**src/rtl/led_driver_ctrl.sv**
```systemverilog
// led_driver_ctrl: transmit-side controller for an STP16-style LED shift-register driver.
// It serialises a C_N-bit word MSB first onto LED_SDI/LED_Clk and pulses LED_LE to latch it.
// The driver's LED_SDO is captured during the same frame, so Rd_data returns the previous contents.
// A free-running PWM counter drives active-low LED_OE independently of the frame FSM.
module led_driver_ctrl #(
    parameter int C_N       = 16,
    parameter int C_CLK_DIV = 4,
    parameter int C_LE_CYC  = 2,
    parameter int C_PWM_W   = 8
) (
    input  logic               Clk,
    input  logic               Rst,
    input  logic               Start,
    input  logic [C_N-1:0]     Data_in,
    output logic               Busy,
    output logic               Done,
    output logic [C_N-1:0]     Rd_data,
    input  logic [C_PWM_W-1:0] Bright,
    input  logic               Blank,
    output logic               LED_Clk,
    output logic               LED_SDI,
    output logic               LED_LE,
    output logic               LED_OE,
    input  logic               LED_SDO
);

    // One phase counter serves both the shift half-periods and the latch pulse.
    localparam int PH_MAX = (C_CLK_DIV > C_LE_CYC) ? C_CLK_DIV : C_LE_CYC;
    localparam int PH_W   = (PH_MAX > 1) ? $clog2(PH_MAX) : 1;
    localparam int BIT_W  = $clog2(C_N);

    localparam logic [PH_W-1:0]  DIV_LAST = PH_W'(C_CLK_DIV - 1);
    localparam logic [PH_W-1:0]  LE_LAST  = PH_W'(C_LE_CYC - 1);
    localparam logic [BIT_W-1:0] BIT_TOP  = BIT_W'(C_N - 1);

    typedef enum logic [1:0] {
        IDLE,
        SHIFT_LO,
        SHIFT_HI,
        LATCH
    } state_t;

    state_t             state, state_next;
    logic [PH_W-1:0]    ph_cnt, ph_cnt_next;
    logic [BIT_W-1:0]   bit_cnt, bit_cnt_next;
    logic [C_N-1:0]     tx, tx_next;
    logic [C_N-1:0]     rx, rx_next;
    logic [C_N-1:0]     rd_next;
    logic               done_next;

    logic [C_PWM_W-1:0] pwm_cnt;
    logic [C_PWM_W-1:0] bright_lat;

    // Next-state and datapath updates for the frame sequencer.
    always_comb begin
        // NOTE: every variable gets a default first so no path can infer a latch.
        state_next   = state;
        ph_cnt_next  = ph_cnt;
        bit_cnt_next = bit_cnt;
        tx_next      = tx;
        rx_next      = rx;
        rd_next      = Rd_data;
        done_next    = 1'b0;

        case (state)
            IDLE: begin
                // The Done cycle is still IDLE, but a request there is dropped, not queued.
                if (Start && !Done) begin
                    tx_next      = Data_in;
                    bit_cnt_next = BIT_TOP;
                    ph_cnt_next  = '0;
                    state_next   = SHIFT_LO;
                end
            end

            SHIFT_LO: begin
                if (ph_cnt == DIV_LAST) begin
                    // SDO is sampled on the same edge that raises LED_Clk, i.e. before the driver shifts.
                    ph_cnt_next = '0;
                    rx_next     = {rx[C_N-2:0], LED_SDO};
                    state_next  = SHIFT_HI;
                end else begin
                    ph_cnt_next = ph_cnt + 1'b1;
                end
            end

            SHIFT_HI: begin
                if (ph_cnt == DIV_LAST) begin
                    ph_cnt_next = '0;
                    if (bit_cnt == '0) begin
                        state_next = LATCH;
                    end else begin
                        bit_cnt_next = bit_cnt - 1'b1;
                        tx_next      = {tx[C_N-2:0], 1'b0};
                        state_next   = SHIFT_LO;
                    end
                end else begin
                    ph_cnt_next = ph_cnt + 1'b1;
                end
            end

            LATCH: begin
                if (ph_cnt == LE_LAST) begin
                    ph_cnt_next = '0;
                    done_next   = 1'b1;
                    rd_next     = rx;
                    state_next  = IDLE;
                end else begin
                    ph_cnt_next = ph_cnt + 1'b1;
                end
            end

            default: state_next = IDLE;
        endcase
    end

    // State register; pin outputs are registered from the next state so they align with it.
    always_ff @(posedge Clk) begin
        // NOTE: sequential state uses non-blocking assignments only, so all flops update together.
        if (Rst) begin
            state   <= IDLE;
            ph_cnt  <= '0;
            bit_cnt <= '0;
            tx      <= '0;
            rx      <= '0;
            Rd_data <= '0;
            Done    <= 1'b0;
            Busy    <= 1'b0;
            LED_Clk <= 1'b0;
            LED_SDI <= 1'b0;
            LED_LE  <= 1'b0;
        end else begin
            state   <= state_next;
            ph_cnt  <= ph_cnt_next;
            bit_cnt <= bit_cnt_next;
            tx      <= tx_next;
            rx      <= rx_next;
            Rd_data <= rd_next;
            Done    <= done_next;
            Busy    <= (state_next != IDLE);
            LED_Clk <= (state_next == SHIFT_HI);
            LED_LE  <= (state_next == LATCH);
            LED_SDI <= ((state_next == SHIFT_LO) || (state_next == SHIFT_HI)) ? tx_next[C_N-1] : 1'b0;
        end
    end

    // PWM dimming: brightness is only taken at the period boundary so a duty change never glitches.
    always_ff @(posedge Clk) begin
        if (Rst) begin
            pwm_cnt    <= '0;
            bright_lat <= '0;
            LED_OE     <= 1'b1;
        end else begin
            pwm_cnt <= pwm_cnt + 1'b1;
            if (pwm_cnt == '1) begin
                bright_lat <= Bright;
            end
            LED_OE <= Blank | ~(pwm_cnt < bright_lat);
        end
    end

endmodule

```
**config.mk**
```make
export PLATFORM = asap7
export DESIGN_NAME = led_driver_ctrl
export DESIGN_NICKNAME = d
export VERILOG_FILES = /design/src/rtl/led_driver_ctrl.sv
export SDC_FILE = /design/constraint.sdc
export NUM_CORES = 1
export LEC_CHECK = 0
export BUFFER_PORTS_ARGS = -buffer_cell BUFx2_ASAP7_75t_R
export CAP_MARGIN = 40
export CORE_ASPECT_RATIO = 2
export CORE_MARGIN = 1
export CORE_UTILIZATION = 30
export CORNER = BC
export DETAILED_ROUTE_END_ITERATION = 6
export PLACE_DENSITY_LB_ADDON = 0.08
export SLEW_MARGIN = 15
export SYNTH_ARGS = -nofsm -noshare
export SYNTH_HDL_FRONTEND = slang
export SYNTH_SLANG_ARGS = --single-unit
```
**constraint.sdc**
```tcl
# times in ps, capacitances in fF
create_clock -name Clk -period 200 [get_ports Clk]
set_input_delay 10 -clock Clk [delete_from_list [all_inputs] [get_ports Clk]]
set_output_delay 10 -clock Clk [all_outputs]
set_load 5 [all_outputs]
```
**asap7_excerpts/config.mk**
```make
# Some lines of asap7/config.mk
# The design's config.mk overrides what is set with ?=.
export DONT_USE_CELLS          = *x1p*_ASAP7* *xp*_ASAP7*
export DONT_USE_CELLS          += SDF* ICG*
export IO_PLACER_H             ?= M4
export IO_PLACER_V             ?= M5
export MIN_ROUTING_LAYER       ?= M2
export MIN_CLK_ROUTING_LAYER   ?= M4
export MAX_ROUTING_LAYER       ?= M7
```
**asap7_excerpts/tech.lef**
```lef
# Some lines of asap7/lef/asap7_tech_1x_201209.lef
LAYER M2
  TYPE ROUTING ;
  DIRECTION HORIZONTAL ;
  WIDTH 0.018 ;
  PITCH 0.045 0.036 ;
END M2
LAYER M3
  TYPE ROUTING ;
  DIRECTION VERTICAL ;
  PITCH 0.036 ;
  WIDTH 0.018 ;
END M3
LAYER M4
  TYPE ROUTING ;
  DIRECTION HORIZONTAL ;
  PITCH 0.048 ;
  WIDTH 0.024 ;
END M4
LAYER M5
  TYPE ROUTING ;
  DIRECTION VERTICAL ;
  PITCH 0.048 ;
  WIDTH 0.024 ;
END M5
LAYER M6
  TYPE ROUTING ;
  DIRECTION HORIZONTAL ;
  PITCH 0.064 ;
  WIDTH 0.032 ;
END M6
LAYER M7
  TYPE ROUTING ;
  DIRECTION VERTICAL ;
  PITCH 0.064 ;
  WIDTH 0.032 ;
  TYPE ROUTING ;
  DIRECTION VERTICAL ;
END M7
# Some lines of asap7/lef/asap7sc7p5t_28_R_1x_220121a.lef
SITE asap7sc7p5t
  CLASS CORE ;
  SIZE 0.054 BY 0.270 ;
END asap7sc7p5t
```
**asap7_excerpts/setRC.tcl**
```tcl
# Some lines of asap7/setRC.tcl
# Resistance in kohm and capacitance in fF, per um of wire. Final timing uses extracted values instead.
set_layer_rc -layer M2 -resistance 4.62311E-02 -capacitance 1.84542E-01
set_layer_rc -layer M3 -resistance 3.63251E-02 -capacitance 1.53955E-01
set_layer_rc -layer M4 -resistance 2.03083E-02 -capacitance 1.89434E-01
set_layer_rc -layer M5 -resistance 1.93005E-02 -capacitance 1.71593E-01
set_layer_rc -layer M6 -resistance 1.18619E-02 -capacitance 1.76146E-01
set_layer_rc -layer M7 -resistance 1.25311E-02 -capacitance 1.47030E-01
set_wire_rc -signal -resistance 3.23151E-02 -capacitance 1.73323E-01
set_wire_rc -clock -resistance 5.13971E-02 -capacitance 1.44549E-01
```
**asap7_excerpts/cells.lib**
```liberty
/* An excerpt, not the whole library; the values are those that the flow read. Cells: for some kinds
   of gate, the type with the most instances after synthesis of run 1. Some cells of the worst setup
   path after layout of run 1 are included. Delay tables are given for some arcs of that path, cut
   to the rows and columns near its slews and loads. Where several tables fit an arc's edges, the
   slowest sets its delay; tables that set no delay on this path are left out. Units and nominal
   conditions, the same in each file, are given once. Other cells, attributes and tables are
   omitted. */
/* asap7/lib/NLDM/asap7sc7p5t_INVBUF_RVT_FF_nldm_220122.lib.gz */
library (asap7sc7p5t_INVBUF_RVT_FF_nldm_211120) {
  delay_model : table_lookup;
  capacitive_load_unit (1,ff);
  leakage_power_unit : "1pW";
  time_unit : "1ps";
  voltage_unit : "1V";
  nom_temperature : 0;
  nom_voltage : 0.77;
  operating_conditions (PVT_0P77V_0C) {
    process : 1;
    temperature : 0;
    voltage : 0.77;
  }
  cell (INVx1_ASAP7_75t_R) {
    area : 0.04374;
    leakage_power () {
      value : 32.6162;
    }
    pin (Y) {
      direction : output;
      function : "!A";
      max_capacitance : 46.08;
    }
    pin (A) {
      direction : input;
      capacitance : 0.683716;
    }
  }
}
/* asap7/lib/NLDM/asap7sc7p5t_OA_RVT_FF_nldm_211120.lib.gz */
library (asap7sc7p5t_OA_RVT_FF_nldm_211120) {
  lu_table_template (delay_template_7x7_x1) {
    variable_1 : input_net_transition;
    variable_2 : total_output_net_capacitance;
  }
  cell (OA211x2_ASAP7_75t_R) {
    area : 0.11664;
    leakage_power () {
      value : 109.87;
    }
    pin (Y) {
      direction : output;
      function : "(A1 * B * C) + (A2 * B * C)";
      max_capacitance : 92.16;
      timing () {
        related_pin : "B";
        timing_sense : positive_unate;
        timing_type : combinational;
        when : "(A1 * !A2 * C)";
        cell_rise (delay_template_7x7_x1) {
          index_1 ("10, 20");
          index_2 ("1.44, 2.88");
          values ( \
            "21.0047, 23.8775", \
            "23.1398, 26.0131" \
          );
        }
      }
    }
    pin (A1) {
      direction : input;
      capacitance : 0.541166;
    }
    pin (A2) {
      direction : input;
      capacitance : 0.570419;
    }
    pin (B) {
      direction : input;
      capacitance : 0.437017;
    }
    pin (C) {
      direction : input;
      capacitance : 0.447261;
    }
  }
}
/* asap7/lib/NLDM/asap7sc7p5t_SIMPLE_RVT_FF_nldm_211120.lib.gz */
library (asap7sc7p5t_SIMPLE_RVT_FF_nldm_250407) {
  lu_table_template (delay_template_7x7) {
    variable_1 : input_net_transition;
    variable_2 : total_output_net_capacitance;
  }
  cell (NAND2x1_ASAP7_75t_R) {
    area : 0.08748;
    cell_leakage_power : 73.0228;
    leakage_power () {
      value : 73.0228;
    }
    pin (Y) {
      direction : output;
      function : "(!A) + (!B)";
      max_capacitance : 46.08;
      timing () {
        related_pin : "B";
        timing_sense : negative_unate;
        timing_type : combinational;
        cell_rise (delay_template_7x7) {
          index_1 ("40, 80");
          index_2 ("0.72, 1.44");
          values ( \
            "13.3297, 16.99", \
            "18.2496, 23.0692" \
          );
        }
      }
    }
    pin (A) {
      direction : input;
      capacitance : 1.07898;
    }
    pin (B) {
      direction : input;
      capacitance : 1.08055;
    }
  }
  cell (OR2x2_ASAP7_75t_R) {
    area : 0.08748;
    pin (Y) {
      direction : output;
      function : "(A) + (B)";
      max_capacitance : 92.16;
      timing () {
        related_pin : "B";
        timing_sense : positive_unate;
        timing_type : combinational;
        cell_fall (delay_template_7x7) {
          index_1 ("10, 20");
          index_2 ("11.52, 23.04, 46.08");
          values ( \
            "31.485, 45.1278, 71.9987", \
            "34.5244, 48.1613, 75.0262" \
          );
        }
      }
    }
    pin (A) {
      direction : input;
      capacitance : 0.574119;
    }
    pin (B) {
      direction : input;
      capacitance : 0.572042;
    }
  }
  cell (OR3x2_ASAP7_75t_R) {
    area : 0.10206;
    pin (Y) {
      direction : output;
      function : "(A) + (B) + (C)";
      max_capacitance : 92.16;
      timing () {
        related_pin : "C";
        timing_sense : positive_unate;
        timing_type : combinational;
        cell_fall (delay_template_7x7) {
          index_1 ("10, 20");
          index_2 ("1.44, 2.88");
          values ( \
            "25.3237, 28.2422", \
            "27.023, 29.9376" \
          );
        }
      }
    }
    pin (A) {
      direction : input;
      capacitance : 0.654571;
    }
    pin (B) {
      direction : input;
      capacitance : 0.613134;
    }
    pin (C) {
      direction : input;
      capacitance : 0.643408;
    }
  }
  cell (OR5x1_ASAP7_75t_R) {
    area : 0.11664;
    pin (Y) {
      direction : output;
      function : "(A) + (B) + (C) + (D) + (E)";
      max_capacitance : 46.08;
      timing () {
        related_pin : "E";
        timing_sense : positive_unate;
        timing_type : combinational;
        cell_fall (delay_template_7x7) {
          index_1 ("5, 10, 20");
          index_2 ("1.44, 2.88");
          values ( \
            "34.6834, 39.835", \
            "35.5111, 40.6736", \
            "36.968, 42.1233" \
          );
        }
      }
    }
    pin (A) {
      direction : input;
      capacitance : 0.56734;
    }
    pin (B) {
      direction : input;
      capacitance : 0.522478;
    }
    pin (C) {
      direction : input;
      capacitance : 0.520474;
    }
    pin (D) {
      direction : input;
      capacitance : 0.52088;
    }
    pin (E) {
      direction : input;
      capacitance : 0.561649;
    }
  }
}
/* asap7/lib/NLDM/asap7sc7p5t_SEQ_RVT_FF_nldm_220123.lib */
library (asap7sc7p5t_SEQ_RVT_FF_nldm_220123) {
  lu_table_template (delay_template_7x7) {
    variable_1 : input_net_transition;
    variable_2 : total_output_net_capacitance;
  }
  cell (DFFHQNx1_ASAP7_75t_R) {
    area : 0.2916;
    leakage_power () {
      value : 150.698;
    }
    pin (QN) {
      direction : output;
      function : "IQN";
      max_capacitance : 46.08;
      timing () {
        related_pin : "CLK";
        timing_sense : non_unate;
        timing_type : rising_edge;
        cell_fall (delay_template_7x7) {
          index_1 ("10, 20");
          index_2 ("1.44, 2.88");
          values ( \
            "37.3171, 43.095", \
            "40.0331, 45.8049" \
          );
        }
      }
    }
    pin (CLK) {
      direction : input;
      capacitance : 0.52201;
    }
    pin (D) {
      direction : input;
      capacitance : 0.62135;
    }
    ff (IQN,IQNN) {
      clocked_on : "CLK";
      next_state : "!D";
    }
  }
}
```
Word level (Yosys, flattened, before mapping)
Cells that the tools add are included.
W data, S select, Z words.
{ "totals": {"register_bits": 78, "input_bits": 29, "output_inout_bits": 22} }
{ "op_classes": {"n_addsub": 3, "order_cmp": 1, "n_eq_ne": 12, "mux": 19, "bitwise_logic": 4, "reduce_logical": 13} }
{ "op_table": {"columns": ["operator", "count"], "rows": [
  ["$mux W16", 3],
  ["$pmux W16 S2", 1],
  ["$mux W2", 8],
  ["$mux W4", 3],
  ["$eq A2 B2 Y1 const B", 5],
  ["$add A8 B1 Y8 const B", 1],
  ["$eq A8 B8 Y1 const B", 1],
  ["$lt A8 B8 Y1", 1],
  ["$pmux W2 S4", 1],
  ["$pmux W4 S2", 1],
  ["$eq A2 B1 Y1 const B", 3],
  ["$ne A2 B2 Y1 const B", 3],
  ["$pmux W2 S3", 1],
  ["$reduce_or A2 Y1", 3],
  ["$logic_not A4 Y1", 1],
  ["$reduce_and A2 Y1", 2],
  ["$reduce_and A4 Y1", 1],
  ["$reduce_bool A2 Y1", 2],
  ["$sub A4 B1 Y4 const B", 1],
  ["$not A1 Y1", 3],
  ["$add A2 B1 Y2 const B", 1],
  ["$logic_not A2 Y1", 1],
  ["$logic_and A1 B1 Y1", 1],
  ["$logic_not A1 Y1", 1],
  ["3 further kinds", 3]
]} }

Depth between registers and ports, before layout
Gate-level depths: netlist of run 1.
{ "depth": {"word_depth": 8, "mapped_depth": 8} }

Worst setup path before layout of run 1
Ideal clock, no wire load.
{ "synth_timing": {"path_kind": "register to register", "start": "reg pwm_cnt[3]", "end": "reg bright_lat[7]", "arrival_time_ps": 196.4, "path_slack_ps": -11.6, "path_stages_with_launch": 8, "period_less_slack_ps": 211.6, "cell_sequence": "DFFHQNx1 OR5x1 OR3x2 OR2x2 BUFx6f BUFx6f NAND2x1 OA211x2"} }
{ "synth_between": {"elab_chain_len": 1} }
{ "synth_lines": {"columns": ["element", "line", "source"], "rows": [
  ["from (decl)", "51", "logic [C_PWM_W-1:0] pwm_cnt;"],
  ["from (signal assigned)", "154", "pwm_cnt <= pwm_cnt + 1'b1;"],
  ["$eq A8 B8 Y1", "155", "if (pwm_cnt == '1) begin"],
  ["to (signal assigned)", "156", "bright_lat <= Bright;"],
  ["to (decl)", "52", "logic [C_PWM_W-1:0] bright_lat;"]
]} }
No other way between the ends.
A chain may end at the register's enable or synchronous reset.

Final worst setup path of run 1
{ "layout_timing": {"start": "reg pwm_cnt[4]", "end": "reg bright_lat[5]"} }
Same word-level chain as after synthesis.

Cells and area after synthesis of run 1, for the excerpt's cell types
{ "synth_cell_usage": {"columns": ["cell", "count", "area_um2"], "rows": [
  ["DFFHQNx1", 78, 22.745],
  ["NAND2x1", 62, 5.424],
  ["INVx1", 55, 2.406],
  ["OA211x2", 44, 5.132],
  ["OR2x2", 6, 0.525],
  ["OR5x1", 1, 0.117],
  ["OR3x2", 1, 0.102],
  ["other types (22)", 133, 13.501],
  ["all cells", 380, 49.951]
]} }

Worst setup path after layout of run 1, arc by arc
Extracted parasitics: loads include the wires, and delays are computed at the effective capacitance, not at the whole load.
{ "layout_path_start": {"path_kind": "register to register", "launch_clock_arrival_ps": 47.6} }
{ "layout_arcs": {"columns": ["cell", "pins", "edges", "wire_delay_in_ps", "in_slew_ps", "fanout", "load_cap_fF", "arc_delay_ps", "out_arrival_ps"], "rows": [
  ["DFFHQNx1", "CLK->QN", "rise->fall", 0.0, 18.7, 2, 1.45, 39.7, 87.3],
  ["OR5x1", "E->Y", "fall->fall", 0.1, 17.4, 2, 1.48, 36.7, 124.1],
  ["OR3x2", "C->Y", "fall->fall", 0.1, 15.5, 3, 2.81, 28.9, 153.0],
  ["OR2x2", "B->Y", "fall->fall", 0.4, 14.0, 17, 15.82, 35.3, 188.7],
  ["NAND2x1", "B->Y", "fall->rise", 4.4, 49.2, 1, 0.72, 14.4, 207.5],
  ["OA211x2", "B->Y", "rise->rise", 0.1, 15.7, 1, 0.81, 20.9, 228.6]
]} }
{ "layout_path_end": {"arrival_time_ps": 228.6, "required_time_ps": 240.3, "path_slack_ps": 11.7} }

==> results of run 1 <==
## per-layer routing
metal | routed length (microns) | vias to the layer above | part of all wire [%] | global-route usage (%)
M1 | - | 1444 | - | -
M2 | 351 | 1780 | 38 | 10.1
M3 | 493 | 97 | 53 | 11.9
M4 | 43 | 37 | 4.6 | 1.49
M5 | 44 | 0 | 4.7 | 2.88
M6 | 0 | 0 | 0 | 0
M7 | 0 | - | 0 | 0
## worst max path at each step
stage | from | to | slack [ps] | cells past startpoint
3_5_place_dp | pwm_cnt[4] | bright_lat[3] | 11 | 5
4_1_cts | pwm_cnt[0] | bright_lat[6] | 13 | 5
3_3_place_gp | pwm_cnt[4] | bright_lat[2] | 11 | 5
5_1_grt | pwm_cnt[0] | bright_lat[5] | 6 | 5
6_report | pwm_cnt[4] | bright_lat[5] | 12 | 5
2_1_floorplan | pwm_cnt[0] | bright_lat[7] | -10 | 7
## tightest hold or removal path, stage by stage
cell	delay, ps
BUFx2	10
BUFx2	12
BUFx2	12
OA211x2	21
## final cells by class
type / count / area share [%]
tap: 134 / 6.19
timing repair buffer: 113 / 14.0
sequential: 78 / 36.1
multi-input combinational: 223 / 36.3
clock buffer: 13 / 3.33
clock inverter: 3 / 0.347
inverter: 55 / 3.81
## power groups by stage
stage / Combinational (mW) / Clock, mW / Sequential (mW)
after floorplan: 0.113 / 0 / 0.647
after global placement: 0.153 / 0 / 0.645
after detailed placement: 0.153 / 0 / 0.645
after CTS: 0.170 / 0.516 / 0.622
after global routing: 0.177 / 0.535 / 0.622
final: 0.168 / 0.507 / 0.622
## sequential cells by signal, summed over array words and instances (netlist names), 2 cells and up
signal,flops
Rd_data,16
bit_cnt,4
bright_lat,8
ph_cnt,2
pwm_cnt,8
rx,16
state,2
tx,16
## metrics by stage
| step | setup WS [ps] | power, mW | hold slack, ps | instances | area [sq um] |
|---|---|---|---|---|---|
| 5_1_grt | 5.73 | 1.33 | 0.472 | 619 | 63.1 |
| 4_1_cts | 12.7 | 1.31 | 0.352 | 618 | 63.0 |
| 6_report | 11.7 | 1.30 | 4.07 | 619 | 63.1 |
| 3_5_place_dp | 11.3 | 0.798 | 31.4 | 564 | 57.9 |
| 2_1_floorplan | -10.5 | 0.760 | 5.35 | 380 | 50.0 |
| 3_3_place_gp | 11.5 | 0.798 | 31.1 | 564 | 57.9 |
## cells in the mapped netlist, drive strengths merged, types with 6 or more instances
| cell type | number |
|---|---|
| OR3 | 8 |
| NOR2 | 19 |
| OR2 | 6 |
| DFFHQN | 78 |
| OA21 | 33 |
| AND2 | 7 |
| XOR2 | 7 |
| AND3 | 6 |
| INV | 55 |
| OA211 | 44 |
| BUF | 24 |
| NAND2 | 63 |
## layout by cell type, fill, tap and decap left out, drive strengths merged, types with 4 or more instances in the layout
cell type  count
AND3           6
BUF          126
OA211         44
AO21           4
INV           58
NAND2         63
XOR2           7
NOR2          19
AND4           4
OR2            6
OAI21          4
AOI21          4
OR3            8
OA21          33
AND2           7
DFFHQN        78
## logic make-up (layout without fill, tap and decap cells)
kind of cell    count (synthesis)  count (layout)
fa+ha+maj                       2               2
compound gates                 94              94
buf+inv                        79             184
flops                          78              78
simple gates                  117             117
xor+xnor                       10              10
## repair_timing
action,in CTS,in global routing
setup buffers,0,0
hold buffers,38,1
hold endpoints to repair,28,1
==> flow_metrics.tcl, run 1 <==
set metrics [dict create \
    ys_async_sr_fraction_pct 0 \
    cp-end-kind "flop" \
    outcome "complete, no violations" \
    grt.total_usage_pct 5.46 \
    p_leak_nw 41.5 \
    maxCapViolCount 0 \
    synth-compound-area-share_pct 21.2 \
    path_delay_family "simple AND/OR/NAND/NOR gates" \
    via_count 3358 \
    top_level_ports 51 \
    r2r_slack_ps 12 \
    cellPowerDensity_nw_per_um2 20500 \
    synth-xor-area-share_pct 3.21 \
    worstPathRequired_ps 240 \
    cts_max_level 3 \
    synth_area_leader_cell "DFFHQNx1" \
    r2r-start "pwm_cnt[4]" \
    dr.pass1.iters 3 \
    cts_buffer_depth 2 \
    finalHoldViolations 0 \
    setup_viol 0 \
    multi_input_area_sq_um 22.9 \
    synth.cell_area_sq_um 50.0 \
    fill_cells 847 \
    worst-path-buf-inv 0 \
    wl_microns 932 \
    cts-root-buf "BUFx4" \
    ys_top_cells_by_area "DFFHQNx1, NAND2x1, OA211x2" \
    arrival_ps 229 \
    r2r-end "bright_lat[5]" \
    worstPathMaxFanout 17 \
    portBuffers 50 \
    die_y_microns 20.2 \
    drive_gt1_share_pct 48.5 \
    overflow 0 \
    hp-start "Bright[3]" \
    syn_inst 380 \
    drt_iter0_drc 45 \
    cts_sinks 78 \
    intPower_mw 0.990 \
    cp_slowest_cell "DFFHQNx1" \
    start_util_pct 30.4 \
    ir_drop_mv 5.68 \
    core_area_sq_um 164 \
    place.gp.congestion 0.508 \
    grt_pass1_vias 3457 \
    slowest_delay_ps 40 \
    post_cts_resized 0 \
    p_seq_share_pct 48.0 \
    rsz0062_at_grt "false" \
    syn_nets 409 \
    synth_top_area_share_pct 45.5 \
    grt_pass1_wl_microns 1560 \
    ys_seq_area_share_pct 45.5 \
    path_cells "OR5x1 > OR3x2 > OR2x2 > NAND2x1 > OA211x2" \
    avgSynthCellArea_sq_um 0.131 \
    grt_max_degree 25 \
    maxSlewHeadroom_pct 74.2 \
    startpoint_type "flop" \
    cts_tree "done" \
    holdPathEnd "bright_lat[3]" \
    routedWlPerCell_microns 1.51 \
    worstMarginPinSlew_ps 82.5 \
    ys_ff_latch 78 \
    layout.nets 509 \
    seq_area_sq_um 22.7 \
    antenna_cells 0 \
    synthFlopType "DFFHQNx1" \
    hold_path_depth 4 \
    insertion_delay_ps 48 \
    synth_fa_ha_area_share_pct 0.525 \
    fmax_mhz 5310 \
    drc_errors 0 \
    fp.dieArea_sq_um 225 \
    p_comb_share_pct 13.0 \
    maxSlewViolCount 0 \
    rr_worst_depth 5 \
    final.setup.tns_ps 0 \
    skew_ps 3.26 \
    synth_comb_area_leader "compound AO/OA/AOI/OAI gates" \
    synth_cell_types 29 \
    power.clock.fraction_pct 39.1 \
    switching_power_mw 0.306 \
    synth_simple_gate_area_share_pct 20.9 \
    die_w_microns 11.1 \
    rows 67 \
    layout_worst_path_cycle_share_pct 94.1 \
    drtAntennaViolNets 0 \
    areaGrowthSynthToFinish_pct 26.3 \
    hold_class "primary input to flop" \
    path_clk_slew_ps 19 \
    cts_inserted_buffers 9 \
    period_minus_slack_ps 188 \
    synth_warnings 1 \
    critPathKind "flop to flop" \
    routed_via_density 5.42 \
    sw_frac_of_total_pct 23.6 \
    dp_hpwl_microns 675 \
    final_core_util_pct 38.4 \
]
(Power assumes the default switching activity.)
==> inputs of run 2 (changes only) <==
PLACE_DENSITY_LB_ADDON = not set   (was 0.08)
REMOVE_ABC_BUFFERS = 1   (was not set)
==> flow_metrics.tcl, run 2 (same netlist as run 1, synthesis figures left out) <==
set metrics [dict create \
    hold_path_depth 4 \
    startpoint_type "flop" \
    skew_ps 4.02 \
    fmax_mhz 5300 \
    hold_class "primary input to flop" \
    reg_top3 "Rd_data: 16 flops, rx: 16 flops, tx: 16 flops" \
    areaGrowthSynthToFinish_pct 26.9 \
    cts_buffer_depth 2 \
    drtAntennaViolNets 0 \
    grt.total_usage_pct 5.01 \
    hp-start "LED_SDO" \
    core_area_sq_um 164 \
    worstPathRequired_ps 240 \
    intPower_mw 1.02 \
    worstPathMaxFanout 15 \
    power.total_mw 1.34 \
    switching_power_mw 0.317 \
    arrival_ps 229 \
    r2r-end "LED_SDI" \
    rows 67 \
    final.setup.tns_ps 0 \
    drc_errors 0 \
    die_w_microns 11.1 \
    drt_iter0_drc 80 \
    layout.cells.most_common "BUFx2" \
    seq_area_sq_um 22.7 \
    fin_area_sq_um 63.4 \
    outcome "complete, no violations" \
    place.gp.congestion 0.541 \
    slowest_delay_ps 45 \
    routedWlPerCell_microns 1.40 \
    finalHoldViolations 0 \
    post-place-cells 562 \
    p_seq_share_pct 46.4 \
    period_minus_slack_ps 189 \
    via_count 3365 \
    fp.dieArea_sq_um 225 \
    final_cell_mix "BUFx2, DFFHQNx1, NAND2x1" \
    finalNonFillerCells 621 \
    power.clock.fraction_pct 41.0 \
    path_cells "AND4x1 > OR4x1 > BUFx3 > OA21x2 > OAI21x1 > OA211x2" \
    insertion_delay_ps 49 \
    cts_inserted_buffers 9 \
    cellPowerDensity_nw_per_um2 21100 \
    routed_via_density 5.42 \
    ir_drop_mv 6.30 \
    maxSlewViolCount 0 \
    r2r-start "bit_cnt[1]" \
    dr.pass1.iters 4 \
    post_cts_resized 0 \
    worst-path-buf-inv 1 \
    cp-end-kind "flop" \
    wl_microns 869 \
    grt_max_degree 34 \
    layout.nets 511 \
    cts_sinks 78 \
    fill_cells 816 \
    layout_worst_path_cycle_share_pct 94.3 \
    p_comb_share_pct 12.6 \
    path_clk_slew_ps 21 \
    fin_hold_ws_ps 3.40 \
    grt_pass1_wl_microns 1480 \
    maxCapViolCount 0 \
    dpl_cell_area_sq_um 57.7 \
    cts_tree "done" \
    pre_cts_slack_ps 9.57 \
    setup_viol 0 \
    grt_pass1_vias 3485 \
    overflow 0 \
    rsz0062_at_grt "false" \
    final_core_util_pct 38.6 \
    die_y_microns 20.2 \
    rr_worst_depth 6 \
    maxSlewHeadroom_pct 82.2 \
    critPathKind "flop to flop" \
    cp_slowest_cell "DFFHQNx1" \
    top_level_ports 51 \
    fin_ws_ps 11.4 \
    cts_max_level 3 \
    sw_frac_of_total_pct 23.7 \
    path_delay_family "simple AND/OR/NAND/NOR gates" \
    antenna_cells 0 \
    holdPathEnd "rx[0]" \
    multi_input_area_sq_um 22.9 \
    start_util_pct 30.4 \
    dp_hpwl_microns 620 \
    r2r_slack_ps 11 \
    worstMarginPinSlew_ps 56.8 \
    drive_gt1_share_pct 48.7 \
    p_leak_nw 41.8 \
    cts-root-buf "BUFx4" \
    portBuffers 50 \
]
-- run 2: layer usage --
| metal | GRT usage (%) | up-vias | wire, microns | share of wire [%] |
|---|---|---|---|---|
| M7 | 0 | - | 0 | 0 |
| M6 | 0 | 0 | 0 | 0 |
| M5 | 2.30 | 0 | 29 | 3.3 |
| M4 | 1.40 | 31 | 46 | 5.3 |
| M3 | 10.9 | 107 | 464 | 53 |
| M2 | 9.65 | 1779 | 328 | 38 |
| M1 | - | 1448 | - | - |
-- run 2: final cells by class --
cell class                 count  share of cell area, %
multi-input combinational    223                   36.1
sequential                    78                   35.9
timing repair buffer         115                   14.0
tap                          134                   6.16
inverter                      55                   3.79
clock buffer                  13                   3.56
clock inverter                 3                  0.483
-- run 2: worst max path at each step --
| stage | from | end | slack (ps) | cells after the start |
|---|---|---|---|---|
| after CTS | bit_cnt[1] | LED_SDI | 12 | 6 |
| after global routing | bit_cnt[1] | LED_SDI | 7 | 6 |
| final | bit_cnt[1] | LED_SDI | 11 | 6 |
| after detailed placement | state[1] | LED_SDI | 10 | 5 |
| after floorplan | state[0] | bit_cnt[0] | -30 | 5 |
| after global placement | state[1] | LED_SDI | 11 | 5 |
-- run 2: power groups by stage --
stage	combinational (mW)	sequential (mW)	clock, mW
6_report	0.169	0.621	0.549
5_1_grt	0.177	0.622	0.573
3_3_place_gp	0.150	0.644	0
4_1_cts	0.170	0.622	0.556
3_5_place_dp	0.151	0.645	0
2_1_floorplan	0.102	0.650	0
-- run 2: worst min-delay path, stage by stage --
cell     delay (ps)
BUFx2            10
BUFx2            12
BUFx2            12
OA211x2          21
-- run 2: repair_timing --
item	4_1_cts	5_1_grt
endpoints found under the hold margin	29	1
setup endpoints to repair	0	0
hold buffers	42	1
setup buffers	0	0
